## src/rtl/frame_wr_scheduler.sv

```systemverilog
// frame_wr_scheduler
//   Merges two write sources into one registered frame-buffer write port.
//   The CPU path is buffered in a small in-order FIFO. The accelerator (XL)
//   path is unbuffered and normally wins arbitration. A streak counter stops
//   the accelerator from starving the CPU: once MAX_XL_STREAK XL grants have
//   gone by while CPU data waits, the FIFO head is forced out.
//
// Ports
//   clk, rst                    clock, asynchronous active-high reset
//   cpu_wr_valid/ready/data/addr  CPU write request (into FIFO)
//   xl_wr_valid/ready/data/addr   accelerator write request (direct)
//   frame_wr_en/data/addr         registered frame buffer write port
//   cpu_fifo_count                CPU FIFO occupancy
module frame_wr_scheduler #(
  parameter int mem_width      = 32,
  parameter int mem_depth      = 32,
  parameter int mem_addr_width = $clog2(mem_depth),
  parameter int CPU_FIFO_DEPTH = 4,
  parameter int MAX_XL_STREAK  = 4
) (
  input  logic                             clk,
  input  logic                             rst,
  input  logic                             cpu_wr_valid,
  output logic                             cpu_wr_ready,
  input  logic [mem_width-1:0]             cpu_wr_data,
  input  logic [mem_addr_width-1:0]        cpu_wr_addr,
  input  logic                             xl_wr_valid,
  output logic                             xl_wr_ready,
  input  logic [mem_width-1:0]             xl_wr_data,
  input  logic [mem_addr_width-1:0]        xl_wr_addr,
  output logic                             frame_wr_en,
  output logic [mem_width-1:0]             frame_wr_data,
  output logic [mem_addr_width-1:0]        frame_wr_addr,
  output logic [$clog2(CPU_FIFO_DEPTH):0]  cpu_fifo_count
);

  localparam int PTR_W = $clog2(CPU_FIFO_DEPTH);
  localparam int CNT_W = PTR_W + 1;
  localparam int STK_W = $clog2(MAX_XL_STREAK + 1);

  localparam logic [CNT_W-1:0] FIFO_FULL  = CNT_W'(CPU_FIFO_DEPTH);
  localparam logic [STK_W-1:0] STREAK_MAX = STK_W'(MAX_XL_STREAK);

  typedef struct packed {
    logic [mem_addr_width-1:0] addr;
    logic [mem_width-1:0]      data;
  } wr_req_t;

  // ---------------------------------------------------------------------
  // CPU FIFO
  // ---------------------------------------------------------------------
  wr_req_t          fifo_mem [CPU_FIFO_DEPTH];
  logic [PTR_W-1:0] wr_ptr, rd_ptr;
  logic [CNT_W-1:0] count;
  logic [CNT_W-1:0] count_nxt;

  wr_req_t cpu_req, xl_req, head;
  logic    push, pop;

  assign cpu_req = '{addr: cpu_wr_addr, data: cpu_wr_data};
  assign xl_req  = '{addr: xl_wr_addr,  data: xl_wr_data};
  assign head    = fifo_mem[rd_ptr];

  // Ready looks only at the registered count, so a full FIFO refuses a
  // push even in a cycle where it is also being popped.
  assign cpu_wr_ready   = (count < FIFO_FULL);
  assign push           = cpu_wr_valid && cpu_wr_ready;
  assign cpu_fifo_count = count;

  always_comb begin
    count_nxt = count;
    unique case ({push, pop})
      2'b10:   count_nxt = count + 1'b1;
      2'b01:   count_nxt = count - 1'b1;
      default: count_nxt = count;
    endcase
  end

  // Storage needs no reset: occupancy is tracked by count alone, so
  // clearing the pointers and count discards every buffered entry.
  always_ff @(posedge clk) begin
    if (push) fifo_mem[wr_ptr] <= cpu_req;
  end

  // Depth is a power of two, so pointer increment wraps naturally.
  always_ff @(posedge clk or posedge rst) begin
    if (rst) begin
      wr_ptr <= '0;
      rd_ptr <= '0;
      count  <= '0;
    end else begin
      if (push) wr_ptr <= wr_ptr + 1'b1;
      if (pop)  rd_ptr <= rd_ptr + 1'b1;
      count <= count_nxt;
    end
  end

  // ---------------------------------------------------------------------
  // Arbitration
  // ---------------------------------------------------------------------
  logic [STK_W-1:0] streak, streak_nxt;
  logic             pend, force_cpu, grant_cpu, grant_xl;

  // pend is taken from the registered count, so an entry pushed this cycle
  // is never eligible until the next one.
  assign pend      = (count != '0);
  assign force_cpu = pend && (streak == STREAK_MAX);
  assign grant_cpu = pend && (force_cpu || !xl_wr_valid);
  assign grant_xl  = xl_wr_valid && !grant_cpu;
  assign pop       = grant_cpu;

  // XL is only held off when the CPU is forced; otherwise a valid XL
  // request is always granted, so ready&valid coincides with grant_xl.
  assign xl_wr_ready = !force_cpu;

  // Streak counts XL grants taken while the CPU is waiting.
  always_comb begin
    streak_nxt = streak;
    if (!pend || grant_cpu)
      streak_nxt = '0;
    else if (grant_xl && (streak != STREAK_MAX))
      streak_nxt = streak + 1'b1;
  end

  always_ff @(posedge clk or posedge rst) begin
    if (rst) streak <= '0;
    else     streak <= streak_nxt;
  end

  // ---------------------------------------------------------------------
  // Registered frame write port; addr/data hold when idle
  // ---------------------------------------------------------------------
  always_ff @(posedge clk or posedge rst) begin
    if (rst) begin
      frame_wr_en   <= 1'b0;
      frame_wr_data <= '0;
      frame_wr_addr <= '0;
    end else begin
      frame_wr_en <= grant_cpu || grant_xl;
      if (grant_cpu) begin
        frame_wr_addr <= head.addr;
        frame_wr_data <= head.data;
      end else if (grant_xl) begin
        frame_wr_addr <= xl_req.addr;
        frame_wr_data <= xl_req.data;
      end
    end
  end

endmodule

```

## config.mk

```make
export PLATFORM = asap7
export DESIGN_NAME = frame_wr_scheduler
export DESIGN_NICKNAME = d
export VERILOG_FILES = /design/src/rtl/frame_wr_scheduler.sv
export SDC_FILE = /design/constraint.sdc
export NUM_CORES = 1
export LEC_CHECK = 0
export ABC_AREA = 1
export BUFFER_PORTS_ARGS = -buffer_cell BUFx4_ASAP7_75t_R
export CAP_MARGIN = 20
export CELL_PAD_IN_SITES_DETAIL_PLACEMENT = 1
export CELL_PAD_IN_SITES_GLOBAL_PLACEMENT = 1
export CORE_MARGIN = 1.5
export CORE_UTILIZATION = 51
export CORNER = TC
export CTS_CLUSTER_DIAMETER = 40
export DETAILED_ROUTE_END_ITERATION = 16
export GPL_TIMING_DRIVEN = 0
export PLACE_DENSITY = 0.88
export SYNTH_ARGS = -nofsm -noshare
export SYNTH_HDL_FRONTEND = slang
export SYNTH_SLANG_ARGS = --single-unit
```

## constraint.sdc

```tcl
# times in ps, capacitances in fF
create_clock -name clk -period 470 [get_ports clk]
set_input_delay 117.5 -clock clk [delete_from_list [all_inputs] [get_ports clk]]
set_output_delay 117.5 -clock clk [all_outputs]
set_load 2 [all_outputs]
```

---- Word-level counts from Yosys, hierarchy flattened ----
Memories as Yosys holds them, arrays and structs flattened.
Cells that the tools add are included.
word-level totals
  output and inout bits ................... 43
  register bits ........................... 48
  word-level logic and storage cells ...... 43
  memories kept ........................... 1
  memory bits (writable) .................. 148
  input bits .............................. 78
memories
  name      depth  width  rd ports  clocked after memory_dff  write ports  line  RTL
  fifo_mem  4      37     1         0                         1            52    wr_req_t fifo_mem [CPU_FIFO_DEPTH];
operators by class
  add/subtract/negate cells ............... 5
  $lt $le $gt $ge ......................... 1
  mux-type cells .......................... 9
  reductions and logical operators ........ 16
  equality and inequality tests ........... 4
operator list
  operator                                                               count
  32-bit 2-to-1 mux                                                      2
  5-bit 2-to-1 mux                                                       2
  3-bit by 1-bit adder with 3-bit output, second input constant          2
  3-bit 2-to-1 mux                                                       2
  3-bit one-hot mux with 2 select lines                                  1
  2-bit nonzero test                                                     3
  1-bit logical AND                                                      5
  2-bit by 1-bit adder with 2-bit output, second input constant          2
  1-bit logical NOT                                                      4
  3-bit equality test, second input constant                             1
  1-bit logical OR                                                       3
  3-bit less-than comparator, second input constant                      1
  3-bit != test, second input constant                                   1
  3-bit nonzero test                                                     1
  3-bit by 1-bit subtractor with 3-bit output, second input constant     1
  2-bit by 1-bit equality test with 1-bit output, second input constant  1
  2-bit equality test, second input constant                             1
  1-bit 2-to-1 mux                                                       2

---- Longest topological paths before layout ----
Gate-level depths: netlist (run 1).
  depth in word-level cells ............... 9
  depth in mapped cells ................... 7
  gate-level depth less buffers ........... 7

---- Least setup slack after synthesis (run 1) ----
No wires, ideal clock.
  path kind ............................... reg-to-output
  start point ............................. reg count[2] (netlist: cpu_fifo_count[2])
  end point ............................... out xl_wr_ready
  data arrival time ....................... 171.7 ps
  slack ................................... 180.8 ps
  stages on the path, launching flop included .. 5
  buffers on the path ..................... 0
  cells stage by stage .................... DFFASRHQNx1 > NAND3x2 > INVx2 > NOR2x1 > INVx1
between the ends
  word-level cells in the longest chain between the ends .. 3
RTL lines
  element                 line  RTL
  start, declared         54    logic [CNT_W-1:0] count;
  start signal, assigned  94    count <= count_nxt;
  3-bit nonzero test      106   assign pend = (count != '0);
  1-bit logical AND       107   assign force_cpu = pend && (streak == STREAK_MAX);
  1-bit logical NOT       114   assign xl_wr_ready = !force_cpu;
  end, declared           28    output logic xl_wr_ready,
Every way passes these cells.

---- Worst setup path in the final report (run 1) ----
Same ends and word-level chain as after synthesis.

==> results.py, run 1 <==
metrics = {
    "setup_path": {
        "cp.required_ps": 353,
        "critPathKind": "flop to primary output",
        "critPathCaptureType": "primary output",
        "start_kind": "flop",
        "cp.arrival_ps": 290,
        "worstPathMaxFanout": 5,
    },
    "grt": {
        "grt_max_degree": 27,
        "grt_pass1_vias": 9072,
        "grt_pass1_wl_um": 4910,
        "grt_util_all_layers_pct": 10.1,
        "grt_overflow_total": 0,
    },
    "power_and_ir_drop": {
        "finalPower_mw": 2.94,
        "p_leak_nw": 135,
        "p_sw_share_pct": 37.0,
        "clockPowerShare_pct": 14.9,
        "p_int_mw": 1.85,
        "power_density_nw_per_um2": 18000,
        "pwr-share-comb_pct": 48.8,
        "ir_drop_mv": 6.29,
        "p_switching_mw": 1.09,
        "pwr-share-seq_pct": 36.3,
    },
    "timing": {
        "worstMarginPinSlew_ps": 126,
        "hold_violations": 0,
        "setup_ws_ps": 62.1,
        "fin_skew_ps": 6.32,
        "setup_viol": 0,
        "setup_tns_ps": 0,
        "period_share_pct": 86.8,
        "whs_ps": 56.3,
        "max_slew_margin_pct": 60.8,
        "fmax_ghz": 2.45,
        "grt_setup_unrepaired": "no",
        "fin_crit_ps": 408,
        "finalMaxSlewViolations": 0,
    },
    "synth": {
        "ys_seq_area_share_pct": 44.3,
        "synthCells": 1030,
        "synth-seq-cells": 196,
        "ys_warn_count": 1,
        "syn_area_per_cell_sq_um": 0.134,
        "synth_top_flop_cell": "DFFHQNx1",
        "syn_area_sq_um": 138,
        "synthArstFlopShare_pct": 24.5,
        "synth_cell_type_count": 24,
    },
    "placement": {
        "dp_slack_ps": 146,
        "dp.cells": 1318,
        "dpl.hpwl_um": 2320,
        "numPortBuffers": 120,
        "place_area_sq_um": 157,
        "gp_congestion": 0.560,
    },
    "drt": {
        "wl_um": 3170,
        "drt-initial-drc-count": 133,
        "firstDrtPassIters": 4,
        "remaining_drc_errors": 0,
        "num_vias": 9437,
        "avgViaCountPerCell": 6.99,
        "final_antenna_net_count": 0,
        "detail_route.wl_per_cell_um": 2.35,
    },
    "clocking": {
        "clkLatencyLatePin_ps": 87,
        "cts_made_buffers": 17,
        "root_buffer": "BUFx4",
        "clock_sinks": 196,
        "cts_buffer_depth": 2,
        "h-tree-depth": 4,
        "ctsResizeCount": 0,
        "cts.reportedPaths.clkPinSlew_ps": 23,
        "cts_tree": "done",
        "cts_setup_buffers": 0,
        "postCtsHoldBufs": 0,
    },
    "floorplan": {
        "ios": 121,
        "start_util_pct": 52.1,
        "std_cell_rows": 60,
        "die_area_sq_um": 379,
        "dieWidth_um": 19.5,
        "core_area_sq_um": 266,
        "die_h_um": 19.5,
    },
    "finish": {
        "diodes": 0,
        "multi_input_area_sq_um": 66.2,
        "fin_cells": 1350,
        "fin_area_sq_um": 163,
        "n_fill_cell": 1905,
        "area_growth_pct": 17.8,
        "drive_above_1_share_pct": 35.0,
        "regArea_sq_um": 61.4,
        "fin_nets": 1295,
        "final_cell_mix": "NAND2x1 (188), OA21x2 (148), DFFHQNx1 (148), BUFx4 (122), INVx1 (89)",
        "utilization_pct": 61.3,
        "final_common_cell": "NAND2x1",
    },
    "run_status": {
        "status": "finished clean",
    },
    "hold_path": {
        "worstHoldPathType": "input port to flop",
    },
    "run": {
        "drv_cap": 0,
    },
}
[power groups by stage]
stage               registers [mW]  logic (mW)  clock network (mW)
global placement              1.08        1.42                   0
finish                        1.06        1.43               0.437
global route                  1.08        1.50               0.452
detailed placement            1.08        1.43                   0
CTS                           1.07        1.44               0.439
floorplan                     1.07        1.17                   0
[path summary, 6_finish.rpt]
| check | depth (start not counted) | from | slack [ps] | endpoint |
|---|---|---|---|---|
| max in group asynchronous | 3 | rst | 316 | frame_wr_data[22] |
| max reg2reg | 6 | cpu_fifo_count[2] | 182 | frame_wr_data[23] |
| min in group asynchronous | 2 | rst | 64 | streak[0] |
| min reg2reg | 2 | fifo_mem[2][25] | 64 | fifo_mem[2][25] |
| max | 5 | cpu_fifo_count[2] | 62 | xl_wr_ready |
| min | 3 | xl_wr_data[27] | 56 | frame_wr_data[27] |
[cell usage after synthesis, types with 18 or more instances]
cell	n	area share, %
INVx1	90	2.8
AOI21x1	21	1.8
AO21x1	75	4.7
DFFHQNx1	148	31
NAND2x1	188	12
BUFx2	35	1.8
DFFASRHQNx1	48	13
OA21x2	148	11
OAI21x1	60	5.1
OAI22x1	37	3.9
NOR2x1	79	5.0
BUFx3	18	1.1
AND2x2	47	3.0
[state kept, by name (all words and copies together) (netlist names)]
register	cells
frame_wr_data	32
frame_wr_en	1
frame_wr_addr	5
streak	3
fifo_mem	148
cpu_fifo_count	3
rd_ptr	2
wr_ptr	2
[cell families after synthesis]
group                     synth area share, %
AOI/OAI and AO/OA                        26.4
and+or+nand+nor                          20.7
DFF                                      44.3
buffers and inverters                    7.86
xor gates and xnor gates                0.695
other                                  0.0316
[critical path, cell delays in order, from the launching register on]
cell	delay [ps]
DFFASRHQNx1	91
NAND3x2	39
INVx2	16
NOR2x1	17
INVx1	11
BUFx4	27
[area by class of cell]
cell class | instances | share of cell area (%)
clock buffer | 22 | 2.98
tie | 48 | 1.29
sequential | 196 | 37.6
timing repair buffer | 121 | 7.70
multi-input combinational | 671 | 40.6
buffer | 70 | 4.19
inverter | 92 | 2.49
tap | 120 | 2.15
clock inverter | 10 | 1.00
[metal layers]
layer  routed length (um)  global-route usage (%)
M5                     77                    2.25
M6                      0                       0
M4                    253                    2.18
M2                   1310                    23.9
M7                      0                       0
M3                   1530                    20.6
Power figures use the tool's default switching activity.
==> inputs of run 2 (changes only) <==
- GPL_TIMING_DRIVEN: 0 -> unset
==> run 2 against run 1 <==
- clock power is 11% lower
- global-route usage is 1.4 points lower
- first-iteration DRC count is 24% lower
- non-clock buffer count is 55 lower
- cell area is 3.4% lower
- critical path type unchanged
- sequential power hardly changed
- utilization is 2.1 points lower
- combinational power is 6% lower
- worst hold slack better by 2.5 ps
- power is 4.9% lower
==> results.py, run 2 (synthesized netlist as in run 1, its figures left out) <==
metrics = {
    "run_status": {
        "status": "finished clean",
    },
    "finish": {
        "diodes": 0,
        "area_growth_pct": 13.8,
        "largest_register": "fifo_mem",
        "final_cell_mix": "NAND2x1 (188), OA21x2 (148), DFFHQNx1 (148), BUFx4 (121), INVx1 (87)",
        "n_fill_cell": 1862,
        "final_common_cell": "NAND2x1",
        "largestRegisters": "fifo_mem (148), frame_wr_data (32), frame_wr_addr (5)",
        "fin_nets": 1240,
        "drive_above_1_share_pct": 32.1,
        "largest_register_ff_count": 148,
        "fin_cells": 1295,
    },
    "placement": {
        "dp.cells": 1263,
        "dpl.hpwl_um": 1790,
        "gp_congestion": 0.544,
        "dp_slack_ps": 134,
        "numPortBuffers": 120,
    },
    "setup_path": {
        "cp.arrival_ps": 288,
        "ff2ff_setup_slack_ps": 149,
        "critPathCaptureType": "primary output",
        "critPathKind": "flop to primary output",
        "worstPathMaxFanout": 5,
        "start_kind": "flop",
        "cp.required_ps": 353,
    },
    "drt": {
        "avgViaCountPerCell": 6.94,
        "firstDrtPassIters": 4,
        "drt-initial-drc-count": 101,
        "detail_route.wl_per_cell_um": 2.09,
        "final_antenna_net_count": 0,
        "wl_um": 2700,
        "num_vias": 8991,
        "remaining_drc_errors": 0,
    },
    "timing": {
        "setup_ws_ps": 64.9,
        "setup_viol": 0,
        "fmax_ghz": 2.47,
        "fin_crit_ps": 405,
        "finalMaxSlewViolations": 0,
        "grt_setup_unrepaired": "no",
        "fin_skew_ps": 6.46,
        "worstMarginPinSlew_ps": 237,
        "setup_tns_ps": 0,
        "period_share_pct": 86.2,
        "hold_violations": 0,
        "max_slew_margin_pct": 26.1,
    },
    "floorplan": {
        "core_area_sq_um": 266,
        "die_h_um": 19.5,
        "std_cell_rows": 60,
        "dieWidth_um": 19.5,
        "die_area_sq_um": 379,
        "start_util_pct": 52.1,
        "ios": 121,
    },
    "grt": {
        "grt_overflow_total": 0,
        "grt_pass1_wl_um": 4380,
        "grt_util_all_layers_pct": 8.70,
        "grt_max_degree": 76,
        "grt_pass1_vias": 8735,
    },
    "clocking": {
        "cts.reportedPaths.clkPinSlew_ps": 20,
        "cts_buffer_depth": 2,
        "clkLatencyLatePin_ps": 87,
        "cts_made_buffers": 17,
        "h-tree-depth": 4,
        "cts_setup_buffers": 0,
        "ctsResizeCount": 0,
        "cts_tree": "done",
        "postCtsHoldBufs": 0,
        "clock_sinks": 196,
        "root_buffer": "BUFx4",
    },
    "power_and_ir_drop": {
        "power_density_nw_per_um2": 17700,
        "ir_drop_mv": 8.07,
        "p_leak_nw": 124,
    },
    "run": {
        "drv_cap": 0,
    },
    "hold_path": {
        "worstHoldPathType": "input port to flop",
    },
}
==> run 2: changes by cell type in the layout (fill, tap and decap cells not counted), sizes merged <==
| cell | before | now |
|---|---|---|
| BUF | 213 | 154 |
| CKINVDC | 2 | 6 |
==> run 2: final cells by class <==
class	instances	area, sq um	share of cell area [%]
clock inverter	14	2.83	1.79
sequential	196	61.4	38.9
timing repair buffer	136	13.9	8.84
tie	48	2.10	1.33
clock buffer	18	3.57	2.27
tap	120	3.50	2.22
multi-input combinational	671	66.2	42.0
inverter	92	4.10	2.60
==> run 2: worst paths after layout <==
path / start / to / cells after the start
setup / recovery: cpu_fifo_count[2] / xl_wr_ready / 5
min in group asynchronous: rst / frame_wr_data[4] / 2
max in group asynchronous: rst / frame_wr_data[20] / 2
hold reg to reg: fifo_mem[2][17] / fifo_mem[2][17] / 2
hold / removal: xl_wr_data[12] / frame_wr_data[12] / 3
setup reg to reg: cpu_fifo_count[2] / frame_wr_data[21] / 6
==> run 2: worst max-delay path, cell delays in order, from the launching register on <==
cell	delay, ps
DFFASRHQNx1	91
NAND3x2	39
INVx2	16
NOR2x1	17
INVx1	10
BUFx4	27
==> run 2: routing by layer <==
| metal | vias to the layer above | global-route usage (%) | routed length, um |
|---|---|---|---|
| M6 | 0 | 0 | 0 |
| M4 | 63 | 2.78 | 201 |
| M2 | 5023 | 20.5 | 1140 |
| M1 | 3539 | - | - |
| M5 | 0 | 2.45 | 87 |
| M7 | - | 0 | 0 |
| M3 | 366 | 16.9 | 1280 |
==> run 2: through the flow <==
| stage | util [%] | power, mW | hold WS [ps] | instance area [sq um] |
|---|---|---|---|---|
| after floorplan | - | 2.23 | 62.9 | 141 |
| after global placement | 56.9 | 2.40 | 64.3 | 151 |
| after detailed placement | 56.9 | 2.43 | 64.1 | 151 |
| after CTS | 59.3 | 2.81 | 57.0 | 158 |
| after global routing | 59.3 | 2.90 | 53.0 | 158 |
| final | 59.3 | 2.79 | 58.8 | 158 |
==> run 2: where the power goes <==
| part | total, mW | switching, mW | internal (mW) |
|---|---|---|---|
| sequential | 1.06 | 0.154 | 0.911 |
| clock | 0.387 | 0.207 | 0.180 |
| combinational | 1.34 | 0.681 | 0.658 |
